--- src/rtl/response_collector.sv ---
// response_collector: latches the adder response {cout,sum} on an accepted
// capture, streams it LSB-first on pin_s, and XOR-folds each captured word
// into a readable signature register.
module response_collector #(
  parameter int N = 16
) (
  input  logic         clk,
  input  logic         rst,
  input  logic [N-1:0] sum,
  input  logic         cout,
  input  logic         capture,
  input  logic         sig_clr,
  output logic         pin_s,
  output logic         pin_valid,
  output logic         pin_last,
  output logic         busy,
  output logic [N:0]   sig
);

  localparam int CW = $clog2(N + 1);
  localparam logic [CW-1:0] CNT_LAST = CW'(N);

  typedef enum logic [0:0] {
    IDLE  = 1'b0,
    SHIFT = 1'b1
  } state_t;

  state_t        state, state_n;
  logic [CW-1:0] cnt, cnt_n;
  logic [N:0]    shreg, shreg_n;
  logic [N:0]    sig_n;
  logic [N:0]    word;
  logic          accept;
  logic          pin_s_n, pin_valid_n, pin_last_n, busy_n;

  assign word = {cout, sum};

  // Capture acceptance, next state, counter, shift register and signature.
  always_comb begin
    state_n = state;
    cnt_n   = cnt;
    shreg_n = shreg;
    sig_n   = sig;
    accept  = 1'b0;

    // A new word may start while idle or while the previous word's last
    // bit is on the pin; anything else is dropped.
    if (capture && (state == IDLE || cnt == CNT_LAST)) begin
      accept = 1'b1;
    end

    if (accept) begin
      state_n = SHIFT;
      cnt_n   = '0;
      shreg_n = word;
    end else if (state == SHIFT) begin
      if (cnt == CNT_LAST) begin
        state_n = IDLE;
        cnt_n   = '0;
      end else begin
        cnt_n = cnt + CW'(1);
      end
    end

    if (sig_clr && accept) begin
      sig_n = word;
    end else if (sig_clr) begin
      sig_n = '0;
    end else if (accept) begin
      sig_n = sig ^ word;
    end
  end

  // Pin outputs are computed from the upcoming state so they can be held in
  // flops and still line up with the cycle in which that state is current.
  always_comb begin
    pin_s_n     = 1'b0;
    pin_valid_n = 1'b0;
    pin_last_n  = 1'b0;
    busy_n      = 1'b0;
    if (state_n == SHIFT) begin
      pin_s_n     = shreg_n[cnt_n];
      pin_valid_n = 1'b1;
      busy_n      = 1'b1;
      pin_last_n  = (cnt_n == CNT_LAST);
    end
  end

  // State, datapath and registered outputs; reset dominates everything.
  always_ff @(posedge clk) begin
    if (rst) begin
      state     <= IDLE;
      cnt       <= '0;
      shreg     <= '0;
      sig       <= '0;
      pin_s     <= 1'b0;
      pin_valid <= 1'b0;
      pin_last  <= 1'b0;
      busy      <= 1'b0;
    end else begin
      state     <= state_n;
      cnt       <= cnt_n;
      shreg     <= shreg_n;
      sig       <= sig_n;
      pin_s     <= pin_s_n;
      pin_valid <= pin_valid_n;
      pin_last  <= pin_last_n;
      busy      <= busy_n;
    end
  end

endmodule

--- config.mk ---
export PLATFORM = asap7
export DESIGN_NAME = response_collector
export DESIGN_NICKNAME = d
export VERILOG_FILES = /design/src/rtl/response_collector.sv
export SDC_FILE = /design/constraint.sdc
export NUM_CORES = 1
export LEC_CHECK = 0
export BUFFER_PORTS_ARGS = -buffer_cell BUFx2_ASAP7_75t_R
export CAP_MARGIN = 25
export CORE_MARGIN = 0.75
export CORE_UTILIZATION = 61
export CORNER = BC
export CTS_CLUSTER_SIZE = 14
export DETAILED_ROUTE_END_ITERATION = 8
export GPL_ROUTABILITY_DRIVEN = 0
export GPL_TIMING_DRIVEN = 0
export PLACE_DENSITY = 0.86
export SLEW_MARGIN = 20
export SYNTH_ARGS = -nofsm -noshare
export SYNTH_HDL_FRONTEND = slang
export SYNTH_SLANG_ARGS = --single-unit
export TNS_END_PERCENT = 20
--- constraint.sdc ---
# times in ps, capacitances in fF
create_clock -name clk -period 440 [get_ports clk]
set_clock_uncertainty 10 [all_clocks]
set_input_delay 44 -clock clk [delete_from_list [all_inputs] [get_ports clk]]
set_output_delay 44 -clock clk [all_outputs]
set_load 0.5 [all_outputs]
Yosys cells after proc, flatten, opt, wreduce, memory -nomap -nowiden --
Cells that the tools add are included.
Storage, ports and cells: register bits after elaboration 43, logic and storage cells 33
Operators by class: add/subtract/negate cells 1, $lt $le $gt $ge 1, equality and inequality tests 2, multiplexer cells 14, bitwise logic cells 3, reduce and logical (&&, ||, !) cells 5
Operators by type and width (number):
- two-way mux 17 bit | 4
- bitwise XOR 17 bit | 1
- two-way mux 5 bit | 3
- equality test 5 bit (second input constant) | 2
- < comparator 5 x 6 -> 1 bit (second input constant) | 1
- two-way mux 1 bit | 6
- adder 5 x 1 -> 5 bit (second input constant) | 1
- binary-select mux 1 bit (select 5 bit) | 1
- nonzero test 3 bit | 1
- logical AND 1 bit | 2
- inverter 1 bit | 2
- OR reduction 2 bit | 1
- logical OR 1 bit | 1

Depth between registers and ports, before layout --
Gate-level depths: netlist of run 1.
depth in word-level cells 7, gate-level depth with buffers 9, mapped depth without buffers 7

Worst setup path after synthesis of run 1 --
Ideal clock, no wire load.
path kind input to register, start point input capture, end point register pin_s, setup time 10.1 ps, arrival 224.1 ps, required time 419.9 ps, path slack 195.8 ps, stages 9, path through BUFx6f INVx2 OR5x1 BUFx6f AO32x1 OA211x2 OR3x1 AO21x1 OA211x2
Between the ends: longest elaborated chain between the ends 5, elaborated cells between the ends (all ways) 9, those cells by class 6 x mux; 1 x bitwise; 2 x reduce/logical
RTL lines:
- from (decl) | RTL line 11 | input logic capture,
- logical AND 1 bit (*) | RTL line 48 | if (capture && (state == IDLE || cnt == CNT_LAST)) begin
- two-way mux 1 bit (*) | RTL line 48
- two-way mux 17 bit, or another cell as far along | RTL line 52 | if (accept) begin
- binary-select mux 1 bit (select 5 bit) or inverter 1 bit (tied branches)
- two-way mux 1 bit (implied by the code) or OR reduction 2 bit (tied branches)
- to (signal assigned) | RTL line 105 | pin_s <= pin_s_n;
- to (decl) | RTL line 13 | output logic pin_s,
Mark *: on every way between the ends. The rest lies on a longest branch, timed or not. The select of a mux whose other input is x is not followed. A chain may end at the register's enable or synchronous reset.

Worst setup path after layout of run 1 --
start point register cnt[1], end point register pin_s
Between the ends: longest elaborated chain between the ends 7, elaborated cells between the ends (all ways) 16, those cells by class 1 x add/sub; 1 x eq/ne; 10 x mux; 1 x bitwise; 3 x reduce/logical
RTL lines:
- from (decl) | RTL line 29 | logic [CW-1:0] cnt, cnt_n;
- from (signal assigned) | RTL line 102 | cnt <= cnt_n;
- branches (longest 7 deep; another with adder 5 x 1 -> 5 bit)
Several ways; the timed one is not identified. The select of a mux whose other input is x is not followed.

==> out/results.ini, run 1 <==
[yosys]
synthesis.nets=282
netlist_instances=261
synth_common_cells=42 x DFFHQNx1, 35 x NOR2x1, 31 x INVx1
ys_ff_latch=42
netlist_area_um2=33.3
ys_types=30
syn-mean-instance-area_um2=0.127
async_reset_ff_frac=0
synth_area_leaders=DFFHQNx1 37%, NOR2x1 9.2%, XNOR2x2 7.2%
yosysMostFrequentCell=DFFHQNx1
yosysSeqAreaShare=0.368
synth_ff_type=DFFHQNx1
yosys_warnings=1
yosys.area.top_type=DFFHQNx1
synth.top_cell.area_share=0.368

[final_layout]
drive_gt1_frac=0.441
nets=328
fin_area_um2=38.2
antenna_cells=0
multi_input_area_um2=18.3
area.growth.synth_to_final_pct=14.7
fillers=290
regArea_um2=12.2

[grt]
use_m2=0.208
grt.total_usage=0.0908
grt_overflow=0
grt_max_degree=12
grt_pass1_vias=2154
busiest_layer=M2
m3_usage=0.172
grt_pass1_wl_um=905
m4_usage=0.0291

[timing]
rsz0062_at_grt=false
post-route-period-util=0.585
max_freq_mhz=3890
finalSetupViolations=0
whs_ps=10.4
setup_tns_ps=0
max_slew_margin=0.787
slew_viol_final=0
setup_ws_ps=183
worst_slew_pin_slew_ps=68.0
final_hold_viol_count=0
period_needed_ps=257

[setup_path]
start_kind=flip-flop
critPathKind=reg -> reg
endpoint_kind=flip-flop
cp.required_ps=461
path_max_fanout=10
critPathArrivalTime_ps=279

[clock_tree]
root_buffer=BUFx2
cts_buffers=5
cts.hold.buffers_added=0
postCtsSetupBuffers=0
clockBufferDepth=2
post_cts_resized=0
htree_levels=2
clk_latency_ps=40
cts_sinks=42
cts_tree=done
clk_pin_slew_ps=27

[route]
drt_wl_total_um=550
drc=0
wl_m3_um=257
wl_m4_um=51
vias=2289
wl_m2_um=220
wl_per_cell_um=1.53
ant_nets=0
first_pass_iters=2
dr.first_iter.drc_count=42
via_per_inst=6.36

[run]
drv_cap=0

[floorplanning]
initial_core_util=0.621
rows=27
coreArea_um2=53.5
die_area_um2=78.9
io_pins=42
die_h_um=8.89
chipWidth_um=8.89

[placed_design]
dp_slack_ps=184
io_buffers=39
place_area_um2=37.7
dp_hpwl_um=414

[power_and_ir_drop]
irDropWorstVdd_v=0.00172
p_leak_uw=0.0232
powerDensity_nw_per_um2=7530

[hold_path]
hold_path_class=in -> reg

[run_status]
outcome=finished clean

[worst paths after layout]
path / cells past startpoint / slack, ps / start / end
max: 8 / 183 / cnt[1]$_SDFF_PP0_ / pin_s$_SDFF_PP0_
min: 2 / 10 / rst / shreg[16]$_SDFF_PP0_
max reg2reg: 8 / 183 / cnt[1]$_SDFF_PP0_ / pin_s$_SDFF_PP0_
min reg2reg: 2 / 38 / shreg[16]$_SDFF_PP0_ / shreg[16]$_SDFF_PP0_
[final cells by class]
type	count	area share
multi-input combinational	171	0.478
sequential	42	0.321
timing repair buffer	39	0.0745
tap	54	0.0413
inverter	33	0.0386
buffer	15	0.0340
clock buffer	6	0.0126
[metal layers]
layer / up-vias / share of wire
M7: - / 0
M6: 0 / 0
M5: 0 / 0.038
M4: 26 / 0.093
M3: 130 / 0.47
M2: 1186 / 0.40
M1: 947 / -
[placed cells by master (no fill, tap or decap), drive strengths merged, types with 4 or more instances in the layout]
master | synthesis | layout
OR3 | 9 | 9
NAND2 | 16 | 16
AOI211 | 4 | 4
XNOR2 | 16 | 16
AO32 | 7 | 7
OA21 | 18 | 18
OAI21 | 4 | 4
DFFHQN | 42 | 42
OA211 | 9 | 9
BUF | 15 | 60
AND2 | 23 | 23
INV | 33 | 33
AND3 | 7 | 7
NOR2 | 35 | 35
[flip-flops by register name (all words and copies together), names as in the netlist]
| name | flops |
|---|---|
| shreg | 17 |
| pin_last | 1 |
| sig | 17 |
| busy | 1 |
| cnt | 5 |
| pin_s | 1 |
[per-stage QoR]
| stage | std cells | power [µW] | util |
|---|---|---|---|
| floorplan | 261 | 215 | - |
| global placement | 354 | 228 | 0.704 |
| detailed placement | 354 | 228 | 0.704 |
| CTS | 360 | 289 | 0.713 |
| global route | 360 | 295 | 0.713 |
| finish | 360 | 287 | 0.713 |
[power breakdown]
part           internal, µW  leakage [µW]  switching [µW]
Combinational          34.8        0.0160            30.5
Sequential              152       0.00685            4.99
Clock                  20.9      0.000304            43.7
Total                   208        0.0232            79.1
[critical path: stages, from the launching register on]
cell	delay (ps)
DFFHQNx1	54
AND3x1	33
AO31x2	24
BUFx2	28
AND3x1	24
AO21x1	15
OA21x2	16
AO221x1	21
OA211x2	20
[kinds of logic (layout without fill, tap and decap cells)]
group / Yosys count / count (layout) / synth area share
xor gates and xnor gates: 16 / 16 / 0.0776
AOI/OAI and AO/OA: 56 / 56 / 0.208
buffers and inverters: 48 / 93 / 0.0833
and+or+nand+nor: 99 / 99 / 0.263
DFF: 42 / 42 / 0.368
No activity file was read; power rests on OpenSTA's default activity.
==> run 2: changes to the inputs <==
--- a/config.mk
+++ b/config.mk
@@ -8,13 +8,13 @@
 export BUFFER_PORTS_ARGS = -buffer_cell BUFx2_ASAP7_75t_R
 export CAP_MARGIN = 25
 export CORE_MARGIN = 0.75
-export CORE_UTILIZATION = 61
+export CORE_UTILIZATION = 57
 export CORNER = BC
 export CTS_CLUSTER_SIZE = 14
 export DETAILED_ROUTE_END_ITERATION = 8
 export GPL_ROUTABILITY_DRIVEN = 0
 export GPL_TIMING_DRIVEN = 0
-export PLACE_DENSITY = 0.86
+export PLACE_DENSITY = 0.82
 export SLEW_MARGIN = 20
 export SYNTH_ARGS = -nofsm -noshare
 export SYNTH_HDL_FRONTEND = slang
==> constraint.sdc (replaced) <==
# times in ps, capacitances in fF
create_clock -name clk -period 240 [get_ports clk]
set_clock_uncertainty 10 [all_clocks]
set_input_delay 24 -clock clk [delete_from_list [all_inputs] [get_ports clk]]
set_output_delay 24 -clock clk [all_outputs]
set_load 0.5 [all_outputs]
==> run 2 against run 1 <==
  * The run now ends with negative setup slack unresolved
  * Routed wire length rose by 5.3%
  * Critical path depth did not move
  * Sequential share of layout area fell by 1.5 points
  * Non-clock buffer count rose by 17
  * Clock power rose by 140%
  * Sequential power rose by 84%
  * Via count rose by 3.1%
  * Count of clock-buffer cells in the layout rose by 2
  * Worst hold slack got worse by 8.6 ps
  * Cell area rose by 5.1%
==> out/results.ini, run 2 (synthesis results as in run 1) <==
[setup_path]
cp_num_buf_inv=1  ; unchanged
path_max_fanout=10  ; unchanged
critPathKind=reg -> reg  ; unchanged
start_kind=flip-flop  ; unchanged
endpoint_kind=flip-flop  ; unchanged
max_stage_delay_ps=50  ; was 54 ps
cpMostUsedCell=OA211x2  ; was AND3x1
critPathTopFamily=compound AO/OA/AOI/OAI gates  ; unchanged
cp.required_ps=269  ; was 461 ps
crit_path_start=cnt[3]$_SDFF_PP0_  ; was cnt[1]$_SDFF_PP0_
critPathArrivalTime_ps=274  ; was 279 ps
r2r_start=cnt[3]$_SDFF_PP0_  ; was cnt[1]$_SDFF_PP0_
cp_num_cells=8  ; unchanged
rr_worst_depth=8  ; unchanged
crit_chain=NAND2x1 > OR5x1 > BUFx6f > AO32x1 > OA211x2 > OR3x1 > AO21x1 > OA211x2  ; was AND3x1 > AO31x2 > BUFx2 > AND3x1 > AO21x1 > OA21x2 > AO221x1 > OA211x2
slowest_stage=DFFHQNx1  ; unchanged
rrSetupSlack_ps=-5  ; was 183 ps

[final_layout]
fillers=323  ; was 290
nets=345  ; was 328
drive_gt1_frac=0.492  ; was 0.441
final_cell_mix=65 x BUFx2, 39 x DFFHQNx1, 35 x NOR2x1, 31 x INVx1, 23 x AND2x2  ; was 55 x BUFx2, 42 x DFFHQNx1, 35 x NOR2x1, 31 x INVx1, 23 x AND2x2
regArea_um2=12.3  ; was 12.2 µm²
reg.largest.list=shreg x17, sig x17, cnt x5  ; unchanged
final_cells=381  ; was 360
final_common_cell=BUFx2  ; unchanged
antenna_cells=0  ; unchanged
multi_input_area_um2=18.4  ; was 18.3 µm²
area.growth.synth_to_final_pct=20.6  ; was 14.7%

[run_status]
outcome=complete, but fails checks  ; was finished clean
violations=negative setup slack

[clock_tree]
root_buffer=BUFx2  ; unchanged
cts_tree=done  ; unchanged
clk_pin_slew_ps=29  ; was 27 ps
cts_buffers=5  ; unchanged
htree_levels=2  ; unchanged
clk_latency_ps=41  ; was 40 ps
clockBufferDepth=2  ; unchanged
cts_sinks=42  ; unchanged

[floorplanning]
die_area_um2=83.5  ; was 78.9 µm²
coreArea_um2=57.6  ; was 53.5 µm²
initial_core_util=0.578  ; was 0.621
chipWidth_um=9.14  ; was 8.89 µm
die_h_um=9.14  ; was 8.89 µm
rows=28  ; was 27
io_pins=42  ; unchanged

[grt]
grt.total_usage=0.0885  ; was 0.0908
grt_max_degree=13  ; was 12
grt_pass1_wl_um=978  ; was 905 µm
grt_pass1_vias=2294  ; was 2,154
grt_overflow=0  ; unchanged

[placed_design]
dp_slack_ps=-13.5  ; was 184 ps
io_buffers=39  ; unchanged
dp_hpwl_um=424  ; was 414 µm
dp.cells=356  ; was 354

[route]
dr.first_iter.drc_count=36  ; was 42
wl_per_cell_um=1.52  ; was 1.53 µm
drt_wl_total_um=579  ; was 550 µm
via_per_inst=6.19  ; was 6.36
wl_m2_um=241  ; was 220 µm
vias=2359  ; was 2,289
drc=0  ; unchanged
wl_m4_um=48  ; was 51 µm
ant_nets=0  ; unchanged
first_pass_iters=2  ; unchanged
wl_m3_um=269  ; was 257 µm

[timing]
rsz0062_at_grt=true  ; was false
post-route-period-util=1.02  ; was 0.585
final_hold_viol_count=0  ; unchanged
whs_ps=1.75  ; was 10.4 ps
max_freq_mhz=4090  ; was 3890 MHz
max_slew_margin=0.861  ; was 0.787
setup_ws_ps=-4.68  ; was 183 ps
period_needed_ps=245  ; was 257 ps
slew_viol_final=0  ; unchanged
finalSetupViolations=1  ; was 0
worst_slew_pin_slew_ps=44.6  ; was 68.0 ps

[hold_path]
holdPathStages=3  ; was 2
hold_start=sum[13]  ; was rst
hold_path_class=in -> reg  ; unchanged

[run]
drv_cap=0  ; unchanged

[power_and_ir_drop]
powerDensity_nw_per_um2=14300  ; was 7530 nW/µm²
irDropWorstVdd_v=0.00295  ; was 0.00172 V
p_leak_uw=0.0252  ; was 0.0232 µW

run 2: repair_timing:
| action | CTS | global route |
|---|---|---|
| setup endpoints to repair | 7 | 1 |
| setup buffers | 6 | 1 |
| pin swaps | 2 | 0 |
| hold endpoints to repair | 9 | 3 |
| gates cloned | 0 | 0 |
| resized for setup | 5 | 1 |
| hold buffers | 7 | 3 |
run 2: per-layer routing:
layer  global-route usage  vias to the layer above  share of wire
M5                 0.0271                        0          0.035
M1                      -                      983              -
M4                 0.0273                       27          0.083
M3                  0.166                      119           0.46
M6                      0                        0              0
M2                  0.210                     1230           0.42
M7                      0                        -              0
run 2: metrics by stage:
stage           util  TNS [ps]  cell area [µm²]  total power [µW]
5_1_grt        0.697     -8.71             40.1               591
3_3_place_gp   0.657     -70.1             37.8               419
3_5_place_dp   0.657     -79.2             37.8               420
4_1_cts        0.691     -2.46             39.8               575
6_report       0.697     -4.68             40.1               575
2_1_floorplan      -         0             33.4               395
run 2: tightest hold or removal path: cells and delay by family:
kind	cells	cell delay, ps
and+or+nand+nor	1	15
buffers and inverters	1	10
AOI/OAI and AO/OA	1	17
run 2: cell type report:
type                            instances  share of cell area
Inverter                               33              0.0367
Buffer                                 15              0.0342
Tap cell                               56              0.0407
Clock buffer                            8              0.0196
Sequential cell                        42               0.306
Timing Repair Buffer                   56               0.104
Multi-Input combinational cell        171               0.458
run 2: worst paths after layout:
| check | end |
|---|---|
| worst max-delay path | pin_s$_SDFF_PP0_ |
| worst min-delay path | shreg[13]$_SDFF_PP0_ |
| worst min register to register | shreg[16]$_SDFF_PP0_ |
| worst max register to register | pin_s$_SDFF_PP0_ |
run 2: report_power, final:
group	switching, µW	leakage (µW)	total, µW	internal, µW
sequential	8.65	0.00698	289	280
clock	86.4	0.000576	158	71.6
combinational	58.9	0.0176	129	69.8
total	154	0.0252	575	421
==> run 3: changes to the inputs <==
--- a/config.mk
+++ b/config.mk
@@ -8,13 +8,14 @@
 export BUFFER_PORTS_ARGS = -buffer_cell BUFx2_ASAP7_75t_R
 export CAP_MARGIN = 25
 export CORE_MARGIN = 0.75
-export CORE_UTILIZATION = 57
+export CORE_UTILIZATION = 58
 export CORNER = BC
+export CTS_BUF_LIST = BUFx4_ASAP7_75t_R BUFx8_ASAP7_75t_R
 export CTS_CLUSTER_SIZE = 14
 export DETAILED_ROUTE_END_ITERATION = 8
 export GPL_ROUTABILITY_DRIVEN = 0
 export GPL_TIMING_DRIVEN = 0
-export PLACE_DENSITY = 0.82
+export PLACE_DENSITY = 0.83
 export SLEW_MARGIN = 20
 export SYNTH_ARGS = -nofsm -noshare
 export SYNTH_HDL_FRONTEND = slang
==> run 3 against run 2 <==
  * The run still ends with negative setup slack unresolved
  * Combinational power barely moved
  * Global-route usage rose by 0.49 points
  * Worst hold slack lost 0.12 ps
  * Routed wire length increased by 0.86%
  * Sequential share of layout area grew 0.067 points
==> out/results.ini, run 3 (synthesis results as in run 1) <==
[run_status]
outcome=complete, but fails checks  ; unchanged
violations=negative setup slack  ; unchanged

[clock_tree]
clk_pin_slew_ps=18  ; was 29 ps
clk_latency_ps=42  ; was 41 ps
htree_levels=2  ; unchanged
cts_buffers=5  ; unchanged
clockBufferDepth=2  ; unchanged
root_buffer=BUFx4  ; was BUFx2
cts_tree=done  ; unchanged
cts_sinks=42  ; unchanged

[final_layout]
reg.largest.list=shreg x17, sig x17, cnt x5  ; unchanged
final_common_cell=BUFx2  ; unchanged
drive_gt1_frac=0.495  ; was 0.492
area.growth.synth_to_final_pct=20.3  ; was 20.6%
nets=343  ; was 345
fillers=287  ; was 323
final_core_util=0.726  ; was 0.697
antenna_cells=0  ; unchanged
final_cell_mix=59 x BUFx2, 39 x DFFHQNx1, 35 x NOR2x1, 30 x INVx1, 23 x AND2x2  ; was 65 x BUFx2, 39 x DFFHQNx1, 35 x NOR2x1, 31 x INVx1, 23 x AND2x2

[setup_path]
path_max_fanout=4  ; was 10
start_kind=flip-flop  ; unchanged
max_stage_delay_ps=51  ; was 50 ps
crit_chain=BUFx6f > OR4x1 > XNOR2x1 > OR3x1 > AND2x2 > AO33x2 > AO221x1 > OA211x2  ; was NAND2x1 > OR5x1 > BUFx6f > AO32x1 > OA211x2 > OR3x1 > AO21x1 > OA211x2
endpoint_kind=flip-flop  ; unchanged
critPathArrivalTime_ps=278  ; was 274 ps
slowest_stage=DFFHQNx2  ; was DFFHQNx1
cp.required_ps=271  ; was 269 ps
critPathKind=reg -> reg  ; unchanged

[route]
vias=2383  ; was 2,359
ant_nets=0  ; unchanged
dr.first_iter.drc_count=22  ; was 36
wl_per_cell_um=1.55  ; was 1.52 µm
via_per_inst=6.32  ; was 6.19
first_pass_iters=2  ; unchanged
wl_m3_um=274  ; was 269 µm
drc=0  ; unchanged
wl_m2_um=226  ; was 241 µm
wl_m4_um=62  ; was 48 µm
drt_wl_total_um=584  ; was 579 µm

[timing]
post-route-period-util=1.03  ; was 1.02
slew_viol_final=0  ; unchanged
rsz0062_at_grt=true  ; unchanged
finalSetupViolations=1  ; unchanged
max_slew_margin=0.856  ; was 0.861
setup_ws_ps=-7.38  ; was -4.68 ps
max_freq_mhz=4040  ; was 4090 MHz
period_needed_ps=247  ; was 245 ps
worst_slew_pin_slew_ps=46.1  ; was 44.6 ps
final_hold_viol_count=0  ; unchanged

[power_and_ir_drop]
switching_share=0.262  ; was 0.268
combPwrFrac=0.221  ; was 0.224
power_switching_uw=153  ; was 154 µW
internal_power_uw=430  ; was 421 µW
p_seq_frac=0.497  ; was 0.502
p_leak_uw=0.0252  ; about the same
powerDensity_nw_per_um2=14600  ; was 14,300 nW/µm²
irDropWorstVdd_v=0.00352  ; was 0.00295 V
power_frac_clock=0.283  ; was 0.275

[grt]
grt_max_degree=13  ; unchanged
grt_pass1_vias=2230  ; was 2,294
grt.total_usage=0.0934  ; was 0.0885
grt_pass1_wl_um=950  ; was 978 µm
grt_overflow=0  ; unchanged

[hold_path]
hold_path_class=in -> reg  ; unchanged

[run]
drv_cap=0  ; unchanged

[floorplanning]
rows=27  ; was 28
chipWidth_um=9.07  ; was 9.14 µm
io_pins=42  ; unchanged
die_area_um2=82.3  ; was 83.5 µm²
coreArea_um2=55.1  ; was 57.6 µm²
initial_core_util=0.604  ; was 0.578
die_h_um=9.07  ; was 9.14 µm

[placed_design]
io_buffers=39  ; unchanged
dp_slack_ps=-13.3  ; was -13.5 ps
dp_hpwl_um=415  ; was 424 µm

-- run 3: cell types whose count changed in the layout (fill, tap and decap cells not counted), sizes merged --
| cell | previous run | this run |
|---|---|---|
| INV | 33 | 34 |
| BUF | 79 | 76 |
-- run 3: through the flow --
stage	hold slack [ps]	TNS, ps	cell area [µm²]	power (µW)	cells
2_1_floorplan	28.0	0	33.4	395	261
3_3_place_gp	34.5	-71.1	37.8	419	354
3_5_place_dp	34.1	-75.2	37.8	420	354
4_1_cts	1.09	-54.4	39.4	581	372
5_1_grt	1.40	-10.7	40.0	598	377
6_report	1.62	-7.38	40.0	583	377
-- run 3: worst paths after layout --
| check | depth (start not counted) | start | to | slack, ps |
|---|---|---|---|---|
| setup reg to reg | 8 | cnt[0]$_SDFF_PP0_ | pin_s$_SDFF_PP0_ | -7 |
| setup / recovery | 8 | cnt[0]$_SDFF_PP0_ | pin_s$_SDFF_PP0_ | -7 |
| hold reg to reg | 2 | shreg[16]$_SDFF_PP0_ | shreg[16]$_SDFF_PP0_ | 38 |
| hold / removal | 4 | sum[3] | shreg[3]$_SDFF_PP0_ | 2 |
-- run 3: area by class of cell --
class | instances | area (µm²) | area share
clock buffers | 7 | 0.787 | 0.0197
flip-flops and latches | 42 | 12.3 | 0.307
multi-input cells | 171 | 18.4 | 0.460
plain buffers | 15 | 1.39 | 0.0346
clock inverters | 1 | 0.0583 | 0.00146
well taps | 54 | 1.57 | 0.0393
inverters | 33 | 1.49 | 0.0371
repair buffers | 54 | 4.05 | 0.101
-- run 3: timing repair --
action | CTS | global route
endpoints found under the setup margin | 7 | 16
resized for setup | 1 | 7
hold endpoints to repair | 10 | 0
pin swaps | 0 | 2
gates cloned | 0 | 1
setup buffers | 0 | 4
hold buffers | 10 | 0
-- run 3: routing by layer --
layer	vias to the layer above	global-route usage	part of all wire
M1	979	-	-
M2	1247	0.209	0.39
M3	132	0.183	0.47
M4	25	0.0274	0.11
M5	0	0.0352	0.034
M6	0	0	0
M7	-	0	0
-- run 3: power groups by stage --
| stage | registers, µW | logic, µW | clock network, µW |
|---|---|---|---|
| finish | 289 | 129 | 165 |
| global route | 290 | 135 | 173 |
| CTS | 290 | 125 | 167 |
| detailed placement | 299 | 120 | 0 |
| global placement | 299 | 120 | 0 |
| floorplan | 298 | 96.4 | 0 |
-- run 3: worst max-delay path: cells and delay by family (launching register included) --
kind	cells	cell delay [ps]
AO/OA/AOI/OAI	3	73
buffers and inverters	1	18
flip-flops	1	51
XOR/XNOR	1	19
AND/OR/NAND/NOR	3	73
